===== config.mk =====
export PLATFORM = ihp-sg13g2
export DESIGN_NAME = apb_uart_tx_arbiter
export DESIGN_NICKNAME = d
export VERILOG_FILES = /design/src/rtl/apb_uart_tx_arbiter_pkg.sv /design/src/rtl/apb_uart_tx_arbiter_rr_arbiter.sv /design/src/rtl/apb_uart_tx_arbiter.sv
export SDC_FILE = /design/constraint.sdc
export NUM_CORES = 1
export LEC_CHECK = 0
export BUFFER_PORTS_ARGS = -buffer_cell sg13g2_buf_2
export CELL_PAD_IN_SITES_DETAIL_PLACEMENT = 0
export CELL_PAD_IN_SITES_GLOBAL_PLACEMENT = 1
export CORE_MARGIN = 22
export CORE_UTILIZATION = 40
export CTS_CLUSTER_SIZE = 7
export DETAILED_ROUTE_END_ITERATION = 8
export HOLD_SLACK_MARGIN = 0.12
export PLACE_DENSITY = 0.91
export SYNTH_ARGS = -nofsm -noshare
export SYNTH_HDL_FRONTEND = slang
export SYNTH_SLANG_ARGS = --single-unit

===== constraint.sdc =====
create_clock -name clk -period 2.65 [get_ports clk]
set_clock_uncertainty 0.15 [all_clocks]
set_input_delay 0.3975 -clock clk [delete_from_list [all_inputs] [get_ports clk]]
set_output_delay 0.3975 -clock clk [all_outputs]
set_load 0.05 [all_outputs]

===== src/rtl/apb_uart_tx_arbiter_pkg.sv =====
// Shared SoC config for the UART TX arbiter: APB master state encodings and UART port map.
// Latency: n/a (types, constants and elaboration-time helpers only).
// Backpressure: n/a.
package apb_uart_tx_arbiter_pkg;

  // APB master phases. IDLE is the only phase in which a byte may be accepted.
  typedef enum logic [1:0] {
    ST_IDLE   = 2'd0,
    ST_SETUP  = 2'd1,
    ST_ACCESS = 2'd2
  } apb_state_t;

  // UART register map as seen on the APB bus.
  localparam logic [1:0] UART_ADDR_WR = 2'd0;
  localparam logic [1:0] UART_ADDR_RD = 2'd1;

  // Width of the externally visible owner index.
  localparam int OWNER_W = 3;

  // Index width for a vector of n requesters; never narrower than one bit.
  function automatic int idx_width(input int n);
    return (n > 1) ? $clog2(n) : 1;
  endfunction

endpackage


===== src/rtl/apb_uart_tx_arbiter_rr_arbiter.sv =====
// Round-robin pick: first eligible requester at or after ptr, wrapping modulo N_REQ.
// Latency: purely combinational, grant is valid in the same cycle as the request vector.
// Backpressure: none; the caller decides whether the grant is consumed.
module rr_arbiter
  import apb_uart_tx_arbiter_pkg::*;
#(
  parameter int N_REQ = 4,
  parameter int IDX_W = idx_width(N_REQ)
) (
  input  logic [N_REQ-1:0] req,
  input  logic [IDX_W-1:0] ptr,
  input  logic [N_REQ-1:0] mask,
  output logic [N_REQ-1:0] grant,
  output logic [IDX_W-1:0] index,
  output logic             found
);

  logic [N_REQ-1:0] eligible;
  logic [IDX_W:0]   pos;

  // Only requesters allowed by the mask (the lock owner, or everyone) compete.
  assign eligible = req & mask;

  // Walk from ptr upward with wrap; the first eligible slot wins and later slots are ignored.
  always_comb begin
    grant = '0;
    index = '0;
    found = 1'b0;
    pos   = '0;
    for (int k = 0; k < N_REQ; k++) begin
      pos = {1'b0, ptr} + (IDX_W+1)'(k);
      if (pos >= (IDX_W+1)'(N_REQ)) begin
        pos = pos - (IDX_W+1)'(N_REQ);
      end
      if (!found && eligible[pos[IDX_W-1:0]]) begin
        found                  = 1'b1;
        grant[pos[IDX_W-1:0]]  = 1'b1;
        index                  = pos[IDX_W-1:0];
      end
    end
  end

endmodule


===== src/rtl/apb_uart_tx_arbiter.sv =====
// Arbitrates byte requesters onto one APB write port of a UART TX FIFO, with per-message lock.
// Latency: byte accepted in IDLE, SETUP next cycle, ACCESS after that; minimum 3 cycles per byte.
// Backpressure: M_PREADY low holds ACCESS indefinitely; no req_ready is issued outside IDLE.
module apb_uart_tx_arbiter
  import apb_uart_tx_arbiter_pkg::*;
#(
  parameter int N_REQ     = 4,
  parameter int BUS_WIDTH = 16,
  parameter int TIMEOUT   = 255
) (
  input  logic                 clk,
  input  logic                 reset,
  input  logic [N_REQ-1:0]     req_valid,
  input  logic [8*N_REQ-1:0]   req_data,
  input  logic [N_REQ-1:0]     req_last,
  output logic [N_REQ-1:0]     req_ready,
  output logic [1:0]           M_PADDR,
  output logic                 M_PWRITE,
  output logic                 M_PSELx,
  output logic                 M_PENABLE,
  output logic [BUS_WIDTH-1:0] M_PWDATA,
  input  logic                 M_PREADY,
  output logic                 busy,
  output logic [OWNER_W-1:0]   owner
);

  localparam int IDX_W = idx_width(N_REQ);
  localparam int CNT_W = $clog2(TIMEOUT + 1);

  apb_state_t        state_q;
  apb_state_t        state_d;
  logic [IDX_W-1:0]  ptr_q;
  logic              locked_q;
  logic [IDX_W-1:0]  owner_q;
  logic [7:0]        data_q;
  logic              last_q;
  logic [CNT_W-1:0]  idle_cnt_q;

  logic [N_REQ-1:0]  lock_mask;
  logic [N_REQ-1:0]  arb_grant;
  logic [IDX_W-1:0]  arb_index;
  logic              arb_found;
  logic [7:0]        sel_data;
  logic              sel_last;
  logic              take;
  logic              xfer_done;
  logic              owner_stalled;

  // While a message is locked, only its owner may compete; otherwise everyone may.
  assign lock_mask = locked_q ? (N_REQ'(1) << owner_q) : {N_REQ{1'b1}};

  rr_arbiter #(
    .N_REQ (N_REQ),
    .IDX_W (IDX_W)
  ) u_rr (
    .req   (req_valid),
    .ptr   (ptr_q),
    .mask  (lock_mask),
    .grant (arb_grant),
    .index (arb_index),
    .found (arb_found)
  );

  // A byte is taken only in IDLE; reset suppresses the handshake so nothing is half-accepted.
  assign take      = (state_q == ST_IDLE) && arb_found && !reset;
  assign xfer_done = (state_q == ST_ACCESS) && M_PREADY;

  // Owner holds the lock but has nothing to send while the bus is free.
  assign owner_stalled = locked_q && (state_q == ST_IDLE) && !req_valid[owner_q];

  // Steer the winner's byte and last flag through a one-hot mux.
  always_comb begin
    sel_data = '0;
    sel_last = 1'b0;
    for (int i = 0; i < N_REQ; i++) begin
      if (arb_grant[i]) begin
        sel_data = req_data[8*i +: 8];
        sel_last = req_last[i];
      end
    end
  end

  // APB phase register.
  always_ff @(posedge clk) begin
    if (reset) begin
      state_q <= ST_IDLE;
    end else begin
      state_q <= state_d;
    end
  end

  // Next phase plus every bus-facing output; APB signals depend on the phase only.
  always_comb begin
    state_d   = state_q;
    req_ready = '0;
    M_PSELx   = 1'b0;
    M_PENABLE = 1'b0;
    M_PWRITE  = 1'b0;
    M_PADDR   = 2'b00;
    M_PWDATA  = '0;
    case (state_q)
      ST_IDLE: begin
        if (take) begin
          req_ready = arb_grant;
          state_d   = ST_SETUP;
        end
      end
      ST_SETUP: begin
        M_PSELx  = 1'b1;
        M_PWRITE = 1'b1;
        M_PADDR  = UART_ADDR_WR;
        M_PWDATA = BUS_WIDTH'(data_q);
        state_d  = ST_ACCESS;
      end
      ST_ACCESS: begin
        M_PSELx   = 1'b1;
        M_PENABLE = 1'b1;
        M_PWRITE  = 1'b1;
        M_PADDR   = UART_ADDR_WR;
        M_PWDATA  = BUS_WIDTH'(data_q);
        if (M_PREADY) begin
          state_d = ST_IDLE;
        end
      end
      default: begin
        state_d = ST_IDLE;
      end
    endcase
  end

  // Capture the accepted byte; reset discards it so an interrupted transfer is never replayed.
  always_ff @(posedge clk) begin
    if (reset) begin
      data_q <= '0;
      last_q <= 1'b0;
    end else if (take) begin
      data_q <= sel_data;
      last_q <= sel_last;
    end
  end

  // Fairness pointer, lock ownership and the owner-idle timeout.
  always_ff @(posedge clk) begin
    if (reset) begin
      ptr_q      <= '0;
      locked_q   <= 1'b0;
      owner_q    <= '0;
      idle_cnt_q <= '0;
    end else begin
      if (take) begin
        owner_q <= arb_index;
        if (arb_index == IDX_W'(N_REQ - 1)) begin
          ptr_q <= '0;
        end else begin
          ptr_q <= arb_index + 1'b1;
        end
        // A multi-byte message claims the port until its last byte has gone out.
        if (!locked_q && !sel_last) begin
          locked_q <= 1'b1;
        end
      end

      // Lock ends when the last byte actually lands in the UART, not when it is accepted.
      if (xfer_done && last_q) begin
        locked_q <= 1'b0;
      end

      // An owner that stays silent too long forfeits the port so others are not starved.
      if (owner_stalled) begin
        if (idle_cnt_q == CNT_W'(TIMEOUT - 1)) begin
          locked_q   <= 1'b0;
          idle_cnt_q <= '0;
        end else begin
          idle_cnt_q <= idle_cnt_q + 1'b1;
        end
      end else begin
        idle_cnt_q <= '0;
      end
    end
  end

  assign busy  = locked_q || (state_q != ST_IDLE);
  assign owner = OWNER_W'(owner_q);

endmodule


===== ihp-sg13g2_excerpts/config.mk =====
# Excerpt of ihp-sg13g2/config.mk
# The design's config.mk overrides what is set with ?=.
export DONT_USE_CELLS += \
sg13g2_lgcp_1 \
sg13g2_sighold \
sg13g2_slgcp_1 \
sg13g2_dfrbp_2
export MIN_ROUTING_LAYER    ?= Metal2
export MAX_ROUTING_LAYER    ?= Metal5

===== ihp-sg13g2_excerpts/tech.lef =====
# Excerpt of ihp-sg13g2/lef/sg13g2_tech.lef
LAYER Metal1
  TYPE ROUTING ;
  DIRECTION HORIZONTAL ;
  PITCH 0.42 ;
  WIDTH 0.16 ;
END Metal1
LAYER Metal2
  TYPE ROUTING ;
  DIRECTION VERTICAL ;
  PITCH 0.48 ;
  WIDTH 0.20 ;
END Metal2
LAYER Metal3
  TYPE ROUTING ;
  DIRECTION HORIZONTAL ;
  PITCH 0.42 ;
  WIDTH 0.20 ;
END Metal3
LAYER Metal4
  TYPE ROUTING ;
  DIRECTION VERTICAL ;
  PITCH 0.48 ;
  WIDTH 0.20 ;
END Metal4
LAYER Metal5
  TYPE ROUTING ;
  DIRECTION HORIZONTAL ;
  PITCH 0.42 ;
  WIDTH 0.20 ;
END Metal5
# Excerpt of ihp-sg13g2/lef/sg13g2_stdcell.lef
SITE CoreSite
  CLASS CORE ;
  SIZE 0.48 BY 3.78 ;
END CoreSite

===== ihp-sg13g2_excerpts/setRC.tcl =====
# Excerpt of ihp-sg13g2/setRC.tcl
# Resistance in kohm and capacitance in pF, per um of wire. Final timing uses extracted values instead.
set_layer_rc -layer Metal2 -resistance 2.53519E-03 -capacitance 1.69121E-04
set_layer_rc -layer Metal3 -resistance 1.54329E-03 -capacitance 1.82832E-04
set_layer_rc -layer Metal4 -resistance 6.31424E-04 -capacitance 1.66454E-04
set_layer_rc -layer Metal5 -resistance 6.84051E-04 -capacitance 8.57431E-05
set_wire_rc -signal -resistance 2.07259E-03 -capacitance 1.73072E-04
set_wire_rc -clock -resistance 2.48603E-03 -capacitance 1.44812E-04

===== ihp-sg13g2_excerpts/cells.lib =====
/* An excerpt, not the whole library; the values are those that the flow read. It holds, for a
   selection of cell families, the type with the most total area after synthesis of run 1. It also
   covers part of the worst setup path after layout of run 1. Delay tables are given for some arcs
   of that path, cut to the rows and columns near its slews and loads. The other tables are samples,
   cut to their first index points. Everything else is left out. */
/* ihp-sg13g2/lib/sg13g2_stdcell_typ_1p20V_25C.lib */
library (sg13g2_stdcell_typ_1p20V_25C) {
  delay_model : table_lookup;
  capacitive_load_unit (1,pf);
  leakage_power_unit : "1pW";
  time_unit : "1ns";
  voltage_unit : "1V";
  nom_temperature : 25;
  nom_voltage : 1.2;
  operating_conditions (sg13g2_stdcell_typ_1p20V_25C) {
    process : 1;
    temperature : 25;
    voltage : 1.2;
  }
  lu_table_template (TIMING_DELAY_7x7ds1) {
    variable_1 : input_net_transition;
    variable_2 : total_output_net_capacitance;
  }
  power_lut_template (passive_POWER_7x1ds1) {
    variable_1 : input_transition_time;
  }
  cell (sg13g2_a221oi_1) {
    area : 14.5152;
    cell_leakage_power : 157.856;
    pin (Y) {
      direction : "output";
      function : "!((A1*A2)+(B1*B2)+C1)";
      max_capacitance : 0.3;
    }
    pin (A1) {
      direction : "input";
      capacitance : 0.00296655;
    }
    pin (A2) {
      direction : "input";
      capacitance : 0.00300247;
    }
    pin (B1) {
      direction : "input";
      capacitance : 0.00292453;
    }
    pin (B2) {
      direction : "input";
      capacitance : 0.00302059;
    }
    pin (C1) {
      direction : "input";
      capacitance : 0.0028559;
    }
  }
  cell (sg13g2_buf_1) {
    area : 7.2576;
    pin (X) {
      direction : "output";
      function : "A";
      max_capacitance : 0.3;
      timing () {
        related_pin : "A";
        timing_sense : positive_unate;
        timing_type : combinational;
        cell_fall (TIMING_DELAY_7x7ds1) {
          index_1 ("0.0186, 0.0966");
          index_2 ("0.0234, 0.039");
          values ( \
            "0.107891, 0.142774", \
            "0.142136, 0.177085" \
          );
        }
      }
    }
    pin (A) {
      direction : "input";
      capacitance : 0.00226339;
    }
  }
  cell (sg13g2_dfrbpq_1) {
    area : 48.9888;
    cell_leakage_power : 510.516;
    pin (Q) {
      direction : "output";
      function : "IQ";
      max_capacitance : 0.3;
      timing () {
        related_pin : "CLK";
        timing_sense : non_unate;
        timing_type : rising_edge;
        cell_fall (TIMING_DELAY_7x7ds1) {
          index_1 ("0.0186, 0.0966, 0.174");
          index_2 ("0.001, 0.0234");
          values ( \
            "0.154285, 0.209118", \
            "0.191894, 0.246853", \
            "0.217177, 0.272107" \
          );
        }
      }
    }
    pin (CLK) {
      direction : "input";
      capacitance : 0.00276968;
      internal_power () {
        rise_power (passive_POWER_7x1ds1) {
          index_1 ("0.0186, 0.0966, 0.174");
          values ( \
            "0.0110468, 0.0106605, 0.0106869" \
          );
        }
      }
    }
    pin (D) {
      direction : "input";
      capacitance : 0.00141962;
    }
    pin (RESET_B) {
      direction : "input";
      capacitance : 0.00508666;
    }
    ff (IQ,IQN) {
      clear : "RESET_B'";
      clocked_on : "CLK";
      next_state : "D";
    }
  }
  cell (sg13g2_nor2_1) {
    area : 7.2576;
    cell_leakage_power : 82.9235;
    pin (Y) {
      direction : "output";
      function : "!(A+B)";
      max_capacitance : 0.3;
    }
    pin (A) {
      direction : "input";
      capacitance : 0.00304068;
    }
    pin (B) {
      direction : "input";
      capacitance : 0.00291906;
    }
  }
  cell (sg13g2_nor2b_1) {
    area : 9.072;
    pin (Y) {
      direction : "output";
      function : "!(A+!B_N)";
      max_capacitance : 0.3;
      timing () {
        related_pin : "B_N";
        timing_sense : positive_unate;
        timing_type : combinational;
        cell_rise (TIMING_DELAY_7x7ds1) {
          index_1 ("0.174, 0.3294");
          index_2 ("0.001, 0.0234");
          values ( \
            "0.126989, 0.258726", \
            "0.15766, 0.290193" \
          );
        }
      }
    }
    pin (A) {
      direction : "input";
      capacitance : 0.00292348;
    }
    pin (B_N) {
      direction : "input";
      capacitance : 0.00226593;
    }
  }
  cell (sg13g2_o21ai_1) {
    area : 9.072;
    pin (Y) {
      direction : "output";
      function : "!((A1+A2)*B1)";
      max_capacitance : 0.3;
      timing () {
        related_pin : "A1";
        timing_sense : negative_unate;
        timing_type : combinational;
        cell_fall (TIMING_DELAY_7x7ds1) {
          index_1 ("0.3294, 0.6408");
          index_2 ("0.001, 0.0234");
          values ( \
            "0.11147, 0.254549", \
            "0.137592, 0.328458" \
          );
        }
      }
    }
    pin (A1) {
      direction : "input";
      capacitance : 0.00337155;
    }
    pin (A2) {
      direction : "input";
      capacitance : 0.0033406;
    }
    pin (B1) {
      direction : "input";
      capacitance : 0.00320963;
    }
  }
}

Yosys cells after proc, flatten, opt, wreduce, memory -nomap -nowiden
Cells that the tools add are included.
{"block": "totals", "reg_bits": 24, "inputBits": 43, "output_inout_bits": 29, "word_cells": 125}
{"block": "classes", "addsub": 9, "magnitude_cmp": 13, "n_eq_ne": 6, "n_shift": 1, "muxes": 57, "n_bitwise": 5, "n_reduce_logical": 27}
{"op": "two-way mux 8 bit", "n": 5}
{"op": "two-way mux 4 bit", "n": 7}
{"op": "two-way mux 1 bit", "n": 24}
{"op": "two-way mux 2 bit", "n": 11}
{"op": "less-than comparator 2 x 3 -> 1 bit, second input constant", "n": 5}
{"op": "logical AND 1 bit", "n": 14}
{"op": "bitwise OR 4 bit", "n": 3}
{"op": "binary-select mux 1 bit (select 2 bit)", "n": 5}
{"op": ">= comparator 3 bit, second input constant", "n": 3}
{"op": "adder 8 x 1 -> 8 bit, second input constant", "n": 1}
{"op": "demux 1 bit (select 2 bit)", "n": 4}
{"op": "== test 8 bit, second input constant", "n": 1}
{"op": ">= comparator 2 x 1 -> 1 bit, second input constant", "n": 4}
{"op": "subtractor 2 x 1 -> 2 bit, second input constant", "n": 4}
{"op": "logical NOT 1 bit", "n": 7}
{"op": "adder 2 x 2 -> 3 bit, second input constant", "n": 2}
{"op": "case mux 2 bit (3 select lines)", "n": 1}
{"op": "bitwise AND 4 bit", "n": 1}
{"op": "== test 2 bit, second input constant", "n": 2}
{"op": "!= test 2 bit, second input constant", "n": 2}
{"op": "<< shifter 1 x 2 -> 4 bit, first input constant", "n": 1}
{"op": "adder 2 x 1 -> 3 bit, second input constant", "n": 1}
{"op": ">= comparator 2 x 3 -> 1 bit, second input constant", "n": 1}
{"op": "OR reduction 3 bit", "n": 1}
{"op": "other kinds (8)", "n": 8}

Depth between registers and ports, before layout
Gate-level depths: netlist of run 1.
{"block": "depth", "word_depth": 26, "ltp_mapped": 9}

Cells and area by module
A second synthesis of run 1 with hierarchy kept.
{"block": "unflattened", "hier_cells": 233, "area_unflattened_um2": 3157.0}
{"module": "apb_uart_tx_arbiter", "n_inst": 1, "cells_per_inst": 201, "area_per_inst_um2": 2844.9, "seq_area_each_um2": 1175.7}
{"module": "rr_arbiter", "n_inst": 1, "cells_per_inst": 32, "area_per_inst_um2": 312.1, "seq_area_each_um2": 0.0}

Worst setup path after synthesis of run 1
No wires, ideal clock.
{"block": "synth_path", "kind": "reg-to-output", "from": "reg owner_q[1]", "to": "out req_ready[3]", "arrival_time_ns": 1.524, "required_time_ns": 2.102, "path_slack_ns": 0.578, "stages_incl_launch_ff": 8, "n_path_buf": 2, "cell_sequence": "dfrbpq_1 -> buf_8 -> nor2b_1 -> o21ai_1 -> nand2_2 -> a221oi_1 -> buf_2 -> nor2b_1"}
{"block": "synth_via", "elab_chain_len": 19, "elab_cells_between_ends": 32, "cone_classes": "1 x shift; 19 x mux; 4 x bitwise; 8 x reduce/logical"}
{"item": "start, declared", "line_no": "apb_uart_tx_arbiter.sv:34", "source": "logic [IDX_W-1:0] owner_q;"}
{"item": "start signal, assigned", "line_no": "apb_uart_tx_arbiter.sv:151", "source": "owner_q <= arb_index;"}
{"item": "<< shifter 1 x 2 -> 4 bit (*)", "line_no": "apb_uart_tx_arbiter.sv:50", "source": "assign lock_mask = locked_q ? (N_REQ'(1) << owner_q) : {N_REQ{1'b1}};"}
{"item": "two-way mux 4 bit (*)", "line_no": "apb_uart_tx_arbiter.sv:50"}
{"item": "bitwise AND 4 bit (*)", "line_no": "apb_uart_tx_arbiter_rr_arbiter.sv:22", "source": "assign eligible = req & mask;"}
{"item": "binary-select mux 1 bit (select 2 bit)", "line_no": "apb_uart_tx_arbiter_rr_arbiter.sv:35", "source": "if (!found && eligible[pos[IDX_W-1:0]]) begin"}
{"item": "two-way mux 1 bit (implied by the code)", "line_no": "apb_uart_tx_arbiter_rr_arbiter.sv:35"}
{"item": "two-way mux 1 bit", "line_no": "apb_uart_tx_arbiter_rr_arbiter.sv:35"}
{"item": "logical NOT 1 bit", "line_no": "apb_uart_tx_arbiter_rr_arbiter.sv:35"}
{"item": "logical AND 1 bit", "line_no": "apb_uart_tx_arbiter_rr_arbiter.sv:35"}
{"item": "[... 2 more ...]"}
{"item": "logical AND 1 bit", "line_no": "apb_uart_tx_arbiter_rr_arbiter.sv:35"}
{"item": "two-way mux 1 bit", "line_no": "apb_uart_tx_arbiter_rr_arbiter.sv:35"}
{"item": "logical NOT 1 bit", "line_no": "apb_uart_tx_arbiter_rr_arbiter.sv:35"}
{"item": "logical AND 1 bit", "line_no": "apb_uart_tx_arbiter_rr_arbiter.sv:35"}
{"item": "two-way mux 1 bit", "line_no": "apb_uart_tx_arbiter_rr_arbiter.sv:35"}
{"item": "logical AND 1 bit (2 in series)", "line_no": "apb_uart_tx_arbiter.sv:65", "source": "assign take = (state_q == ST_IDLE) && arb_found && !reset;"}
{"item": "two-way mux 4 bit (*)", "line_no": "apb_uart_tx_arbiter.sv:103", "source": "if (take) begin"}
{"item": "two-way mux 4 bit (*)", "line_no": "apb_uart_tx_arbiter.sv:101", "source": "case (state_q)"}
{"item": "end, declared", "line_no": "apb_uart_tx_arbiter.sv:16", "source": "output logic [N_REQ-1:0] req_ready,"}
Mark *: on every way between the ends. The rest lies on a longest branch, timed or not. The select of a mux whose other input is x is not followed.

Worst setup path in the final report of run 1
{"block": "layout_path", "from": "reg owner_q[1]", "to": "out req_ready[0]"}
The elaborated chain is that of the path after synthesis.

The excerpt's cells in the synthesized netlist of run 1
{"cell": "dfrbpq_1", "n": 24, "area_um2": 1175.7}
{"cell": "a221oi_1", "n": 22, "area_um2": 319.3}
{"cell": "nor2_1", "n": 18, "area_um2": 130.6}
{"cell": "buf_1", "n": 17, "area_um2": 123.4}
{"cell": "nor2b_1", "n": 10, "area_um2": 90.7}
{"cell": "o21ai_1", "n": 10, "area_um2": 90.7}
{"cell": "other types (22)", "n": 101, "area_um2": 999.4}
{"cell": "total", "n": 202, "area_um2": 2929.9}

Slew, load and delay along the final worst setup path of run 1
Loads are pin plus wire capacitance. Wire resistance can move a delay away from a plain table lookup.
{"block": "layout_path_start", "kind": "reg-to-output", "launch_clk_at_ns": 0.1887}
{"cell": "dfrbpq_1", "arc": "CLK to Q", "edge_in_out": "rise to fall", "wire_delay_in_ns": 0.0000, "input_transition_ns": 0.0423, "fanout": 4, "load_pF": 0.0153, "cell_delay_ns": 0.2006, "t_out_ns": 0.3893}
{"cell": "buf_1", "arc": "A to X", "edge_in_out": "fall to fall", "wire_delay_in_ns": 0.0002, "input_transition_ns": 0.0550, "fanout": 8, "load_pF": 0.0324, "cell_delay_ns": 0.1438, "t_out_ns": 0.5333}
{"cell": "nor2b_1", "arc": "B_N to Y", "edge_in_out": "fall to fall", "wire_delay_in_ns": 0.0002, "input_transition_ns": 0.1060, "fanout": 1, "load_pF": 0.0045, "cell_delay_ns": 0.1034, "t_out_ns": 0.6369}
{"cell": "o21ai_1", "arc": "A2 to Y", "edge_in_out": "fall to rise", "wire_delay_in_ns": 0.0000, "input_transition_ns": 0.0364, "fanout": 8, "load_pF": 0.0392, "cell_delay_ns": 0.3332, "t_out_ns": 0.9700}
{"cell": "o21ai_1", "arc": "A1 to Y", "edge_in_out": "rise to fall", "wire_delay_in_ns": 0.0006, "input_transition_ns": 0.4060, "fanout": 1, "load_pF": 0.0036, "cell_delay_ns": 0.1359, "t_out_ns": 1.1066}
{"cell": "a221oi_1", "arc": "A2 to Y", "edge_in_out": "fall to rise", "wire_delay_in_ns": 0.0000, "input_transition_ns": 0.0864, "fanout": 4, "load_pF": 0.0188, "cell_delay_ns": 0.3046, "t_out_ns": 1.4112}
{"cell": "nor2b_1", "arc": "B_N to Y", "edge_in_out": "rise to rise", "wire_delay_in_ns": 0.0003, "input_transition_ns": 0.2909, "fanout": 1, "load_pF": 0.0047, "cell_delay_ns": 0.1719, "t_out_ns": 1.5834}
{"cell": "buf_2", "arc": "A to X", "edge_in_out": "rise to rise", "wire_delay_in_ns": 0.0000, "input_transition_ns": 0.0967, "fanout": 1, "load_pF": 0.0528, "cell_delay_ns": 0.1726, "t_out_ns": 1.7560}
{"block": "layout_capture", "arrival_time_ns": 1.7568, "required_time_ns": 2.1025, "path_slack_ns": 0.3457}

==> results of run 1 <==
routing by layer:
metal	vias up	wire length (µm)	track usage
Metal4	0	85	0
Metal2	701	4360	0.164
Metal1	860	-	-
Metal3	24	2780	0.0864
Metal5	-	0	0
kinds of logic (layout without fill, tap and decap cells):
kind of cell	Yosys count	after routing
AND/OR/NAND/NOR	78	78
AO/OA/AOI/OAI	52	52
buffers and inverters	38	91
flip-flops	24	24
XOR/XNOR	7	7
other	2	35
multiplexers	1	1
final timing paths:
check,to,slack (ns),startpoint,cells after the start
setup / recovery,req_ready[0],0.35,owner_q[1],7
hold / removal,data_q[7],0.16,data_q[7],2
setup reg to reg,last_q,0.60,owner_q[1],8
hold reg to reg,data_q[7],0.16,data_q[7],2
cells in the mapped netlist:
| cell type | n |
|---|---|
| nand3_1 | 5 |
| buf_8 | 3 |
| a22oi_1 | 10 |
| xor2_1 | 5 |
| o21ai_1 | 10 |
| nand4_1 | 3 |
| nand2_1 | 15 |
| and3_1 | 2 |
| a221oi_1 | 22 |
| dfrbpq_1 | 24 |
| nand2_2 | 1 |
| nor3_1 | 4 |
| a21oi_1 | 8 |
| and2_1 | 10 |
| a21o_1 | 2 |
| nand3b_1 | 3 |
| xnor2_1 | 2 |
| or3_1 | 1 |
| inv_1 | 14 |
| mux4_1 | 1 |
| or2_1 | 1 |
| nand2b_1 | 5 |
| buf_1 | 17 |
| nor2b_1 | 10 |
| tiehi | 1 |
| nor2_1 | 18 |
| buf_2 | 4 |
| tielo | 1 |
through the flow:
stage,hold WS (ns),utilization
2_1_floorplan,0.130,-
3_3_place_gp,0.146,0.503
3_5_place_dp,0.149,0.503
4_1_cts,0.162,0.513
5_1_grt,0.172,0.513
6_report,0.160,0.513
sequential cells by signal, summed over array words and instances, names as in the netlist:
name        count
data_q          8
idle_cnt_q      8
owner_q         2
ptr_q           2
state_q         2
last_q          1
locked_q        1
cell type report:
class	count	share of cell area
Clock buffer	5	0.0199
Multi-Input combinational cell	138	0.393
Sequential cell	24	0.323
Tie cell	35	0.0697
Timing Repair Buffer	72	0.173
Inverter	14	0.0209
power by group:
| group | internal (W) | switching (W) | total [W] |
|---|---|---|---|
| combinational | 0.000221 | 0.000422 | 0.000643 |
| clock | 0.0000695 | 0.0000735 | 0.000143 |
| sequential | 0.000623 | 0.0000466 | 0.000669 |
worst min-delay path, cell delays in order (launching register included):
cell	delay, ns
dfrbpq_1	0.18
inv_1	0.03
a221oi_1	0.06
==> flow_summary_export.csv, run 1 <==
group,metric,value,unit
yosys,synth_comb_area_leader,"simple AND/OR/NAND/NOR gates",
cts,holdBufCountCts,0,
route,dr.pass1.iters,4,
floorplanning,rows,22,
final_layout,final_cell_mix,"60 x buf_2, 24 x dfrbpq_1, 24 x tiehi",
worst_setup_path,crit_family,"compound AO/OA/AOI/OAI gates",
pwr,finalPower,0.00146,W
sta,finalSetupViolCount,0,
yosys,synth-simple-area-share,0.231,
floorplanning,initial_utilization,0.412,
yosys,synth_xor_area_frac,0.0347,
sta,timing.final.crit_period,2.30,ns
yosys,ys_ff_latch,24,
yosys,yosysUniqueCellTypes,28,
flow_run,drv_cap,0,
sta,timing.setup.tns,0,ns
yosys,synth-compound-area-share,0.210,
yosys,synth.cell_area,2930,µm²
worst_setup_path,crit_arrival,1.76,ns
place,place_worst_setup_slack,0.550,ns
sta,max_slew_margin,0.838,
pwr,powerDensity,400,nW/µm²
global_routing,antenna_found_initial,0,
cts,clock_latency,0.19,ns
cts,cts_tree,"done",
route,via_count,1585,
cts,cts_buffers,5,
sta,max_freq,0.434,GHz
route,vias_per_cell,5.50,
route,wl,7220,µm
yosys,yosys_warnings,1,
route,drc_errors,0,
global_routing,grt_overflow_total,0,
final_layout,mostFrequentLayoutCell,"buf_2",
yosys,ys_seq_area_frac,0.401,
cts,clkTransAtPathRegs,0.04,ns
worst_setup_path,path_max_fanout,8,
worst_setup_path,crit_slowest_cell,"o21ai_1",
floorplanning,die-area,16800,µm²
final_layout,design_area,3640,µm²
global_routing,grt_max_degree,9,
cts,clock_path_buffers,2,
cts,post-cts-setup-buffer-count,0,
route,first_iter_violations,120,
final_layout,area_growth,24.3,%
floorplanning,tap_cells,0,
worst_hold_path,min_path_type,"flip-flop to flip-flop",
worst_setup_path,crit_chain,"buf_1 > nor2b_1 > o21ai_1 > o21ai_1 > a221oi_1 > nor2b_1 > buf_2",
sta,setup_ws,0.346,ns
yosys,syn-instance-count,202,
sta,finalCritPeriodShare,0.870,
global_routing,grt_use_total,0.0601,
floorplanning,core_region_area,7110,µm²
cts,cts.sinks,24,
yosys,ys_top_cells_by_area,"dfrbpq_1 40%, a221oi_1 11%, nor2_1 4.5%",
cts,ctsResizeCount,0,
place,dp.cells,283,
pwr,vdd_ir_drop_max,5.93,mV
yosys,yosysTopAreaCell,"dfrbpq_1",
global_routing,first_global_vias,1625,
cts,cts_max_level,2,
status,status,"complete, no violations",
sta,drv_fanout,0,
route,ant_nets,0,
floorplanning,die_width,130,µm
yosys,synthMuxAreaShare,0.0130,
worst_setup_path,slowest_delay,0.33,ns
worst_setup_path,critPathLaunchType,"flip-flop",
final_layout,fillCellCount,451,
final_layout,multi_input_area,1430,µm²
sta,rsz0062_at_grt,"false",
place,place_area,3570,µm²
final_layout,layout.cells.non_filler,288,
worst_setup_path,worst_setup_path_end_kind,"output pin",
floorplanning,die_y,130,µm
yosys,avgSynthCellArea,14.5,µm²
place,port_buffers,60,
worst_setup_path,critPathKind,"flip-flop to output pin",
place,gp_congestion,0.522,
cts,cts_root_buf,"buf_4",
route,routedWlPerCell,25.1,µm
final_layout,nets,333,
final_layout,drive_gt1_frac,0.229,
yosys,synth_top_cell_area_share,0.401,
floorplanning,ios,72,
worst_setup_path,critPathBufInv,2,
final_layout,diodes,0,
worst_setup_path,cp.required,2.10,ns
sta,hold_viol_final,0,
global_routing,grt_pass1_wl,10800,µm
pwr,p_leak,224,nW
sta,worst_pin_slew,0.406,ns
final_layout,layout.area.seq,1180,µm²
place,place_hpwl,6150,µm
sta,maxSlewViolCount,0,
No activity file was read; power rests on OpenSTA's default activity.
==> run 2, diff against run 1 <==
GPL_TIMING_DRIVEN = 0   (was not set)
RECOVER_POWER = 25   (was not set)
==> run 2 against run 1 <==
Design area increased by 6.0%. Register-to-register slack better by 0.05 ns. Setup slack got worse by 0.17 ns. Critical endpoint is now req_ready[3]. Largest cell class unchanged. Highest routed layer unchanged.
==> flow_summary_export.csv, run 2 (synthesis results as in run 1) <==
group,metric,value,unit
status,status,"complete, no violations",
global_routing,first_global_vias,1703,
worst_setup_path,path_max_fanout,8,
place,gp_congestion,0.520,
final_layout,mostFrequentLayoutCell,"buf_2",
route,ant_nets,0,
global_routing,grt.busiest_layer,"Metal2",
cts,holdBufCountCts,0,
flow_run,drv_cap,0,
sta,worst_pin_slew,0.278,ns
worst_setup_path,critPathLaunchType,"flip-flop",
route,first_iter_violations,124,
final_layout,area_growth,31.8,%
cts,cts_buffers,5,
route,drc_errors,0,
floorplanning,die_width,130,µm
worst_setup_path,cp.required,2.10,ns
cts,cts_root_buf,"buf_4",
cts,clock_latency,0.19,ns
route,wl,7480,µm
global_routing,grt_overflow_total,0,
pwr,vdd_ir_drop_max,2.72,mV
sta,max_freq,0.404,GHz
global_routing,use_metal4,0,
worst_hold_path,min_path_type,"flip-flop to flip-flop",
global_routing,metal2_usage,0.164,
global_routing,grt_use_total,0.0599,
route,routedWlPerCell,24.0,µm
floorplanning,core_region_area,7110,µm²
sta,rsz0062_at_grt,"false",
sta,drv_fanout,0,
sta,max_slew_margin,0.889,
floorplanning,initial_utilization,0.412,
cts,cts_tree,"done",
sta,finalCritPeriodShare,0.934,
worst_setup_path,r2r_slack,0.65,ns
place,place_area,3780,µm²
final_layout,nets,356,
route,via_count,1675,
worst_setup_path,worst_setup_path_end_kind,"output pin",
route,vias_per_cell,5.39,
sta,finalSetupViolCount,0,
route,dr.pass1.iters,4,
final_layout,largestRegisters,"data_q: 8 flops, idle_cnt_q: 8 flops",
sta,timing.setup.tns,0,ns
final_layout,layout.cells.non_filler,311,
final_layout,diodes,0,
floorplanning,die-area,16800,µm²
global_routing,grt_pass1_wl,10800,µm
worst_setup_path,crit_arrival,1.93,ns
sta,worst_hold_slack,0.156,ns
cts,cts_max_level,2,
floorplanning,ios,72,
sta,hold_viol_final,0,
pwr,powerDensity,394,nW/µm²
global_routing,grtUsagemetal3,0.0856,
sta,maxSlewViolCount,0,
sta,timing.final.crit_period,2.47,ns
cts,clkTransAtPathRegs,0.04,ns
cts,cts.sinks,24,
floorplanning,rows,22,
place,place_hpwl,6280,µm
final_layout,drive_gt1_frac,0.219,
floorplanning,tap_cells,0,
floorplanning,die_y,130,µm
place,port_buffers,59,
final_layout,design_area,3860,µm²
global_routing,antenna_found_initial,0,
pwr,p_leak,213,nW
final_layout,final_cell_mix,"58 x buf_2, 34 x buf_1, 24 x dfrbpq_1, 24 x tiehi, 22 x a221oi_1",
place,dp.cells,304,
worst_setup_path,critPathKind,"flip-flop to output pin",
cts,clock_path_buffers,2,
global_routing,grt_max_degree,9,
final_layout,fin_util,0.544,
## run 2: cell types whose count changed in the layout (fill, tap and decap cells not counted)
cell    before  now
nor3_1       4    3
nor3_2       0    1
buf_2       60   58
buf_8        0    3
buf_1       12   34
## run 2: metrics by stage
stage / setup WS [ns] / total power [W]
3_5_place_dp: 0.278 / 0.00139
3_3_place_gp: 0.446 / 0.00135
2_1_floorplan: 0.578 / 0.00117
6_report: 0.176 / 0.00152
4_1_cts: 0.0797 / 0.00153
5_1_grt: 0.0117 / 0.00161
## run 2: routing by layer
metal,wire [µm],up-vias
Metal3,2800,23
Metal1,-,908
Metal2,4530,744
Metal5,0,-
Metal4,153,0
## run 2: report_power, final
group | total (W) | switching, W | internal, W
sequential | 0.000665 | 0.0000425 | 0.000623
combinational | 0.000714 | 0.000447 | 0.000267
clock | 0.000145 | 0.0000750 | 0.0000696
total | 0.00152 | 0.000564 | 0.000959
## run 2: final cells by class
| type | instances | area (µm²) |
|---|---|---|
| fill | 450 | 3240 |
| multi-input combinational | 138 | 1440 |
| sequential | 24 | 1180 |
| timing repair buffer | 71 | 613 |
| tie | 35 | 254 |
| buffer | 24 | 230 |
| inverter | 14 | 76.2 |
| clock buffer | 5 | 72.6 |
## run 2: final timing paths
path,cells after the start,startpoint,to
setup / recovery,11,owner_q[1],req_ready[3]
hold / removal,2,data_q[3],data_q[3]
setup reg to reg,11,owner_q[1],data_q[1]
hold reg to reg,2,data_q[3],data_q[3]
## run 2: worst max-delay path, cell delays in order, from the launching register on
cell and delay [ns]:
dfrbpq_1 0.19, buf_8 0.08, buf_1 0.14, nor2b_1 0.11, o21ai_1 0.09, buf_1 0.18
nand2_2 0.09, a221oi_1 0.24, buf_2 0.15, buf_1 0.17, nor2b_1 0.14, buf_2 0.17
## run 2: repair_timing
action / CTS / global route
resized for setup: 0 / 1
setup buffers: 0 / 2
endpoints found under the setup margin: 0 / 2
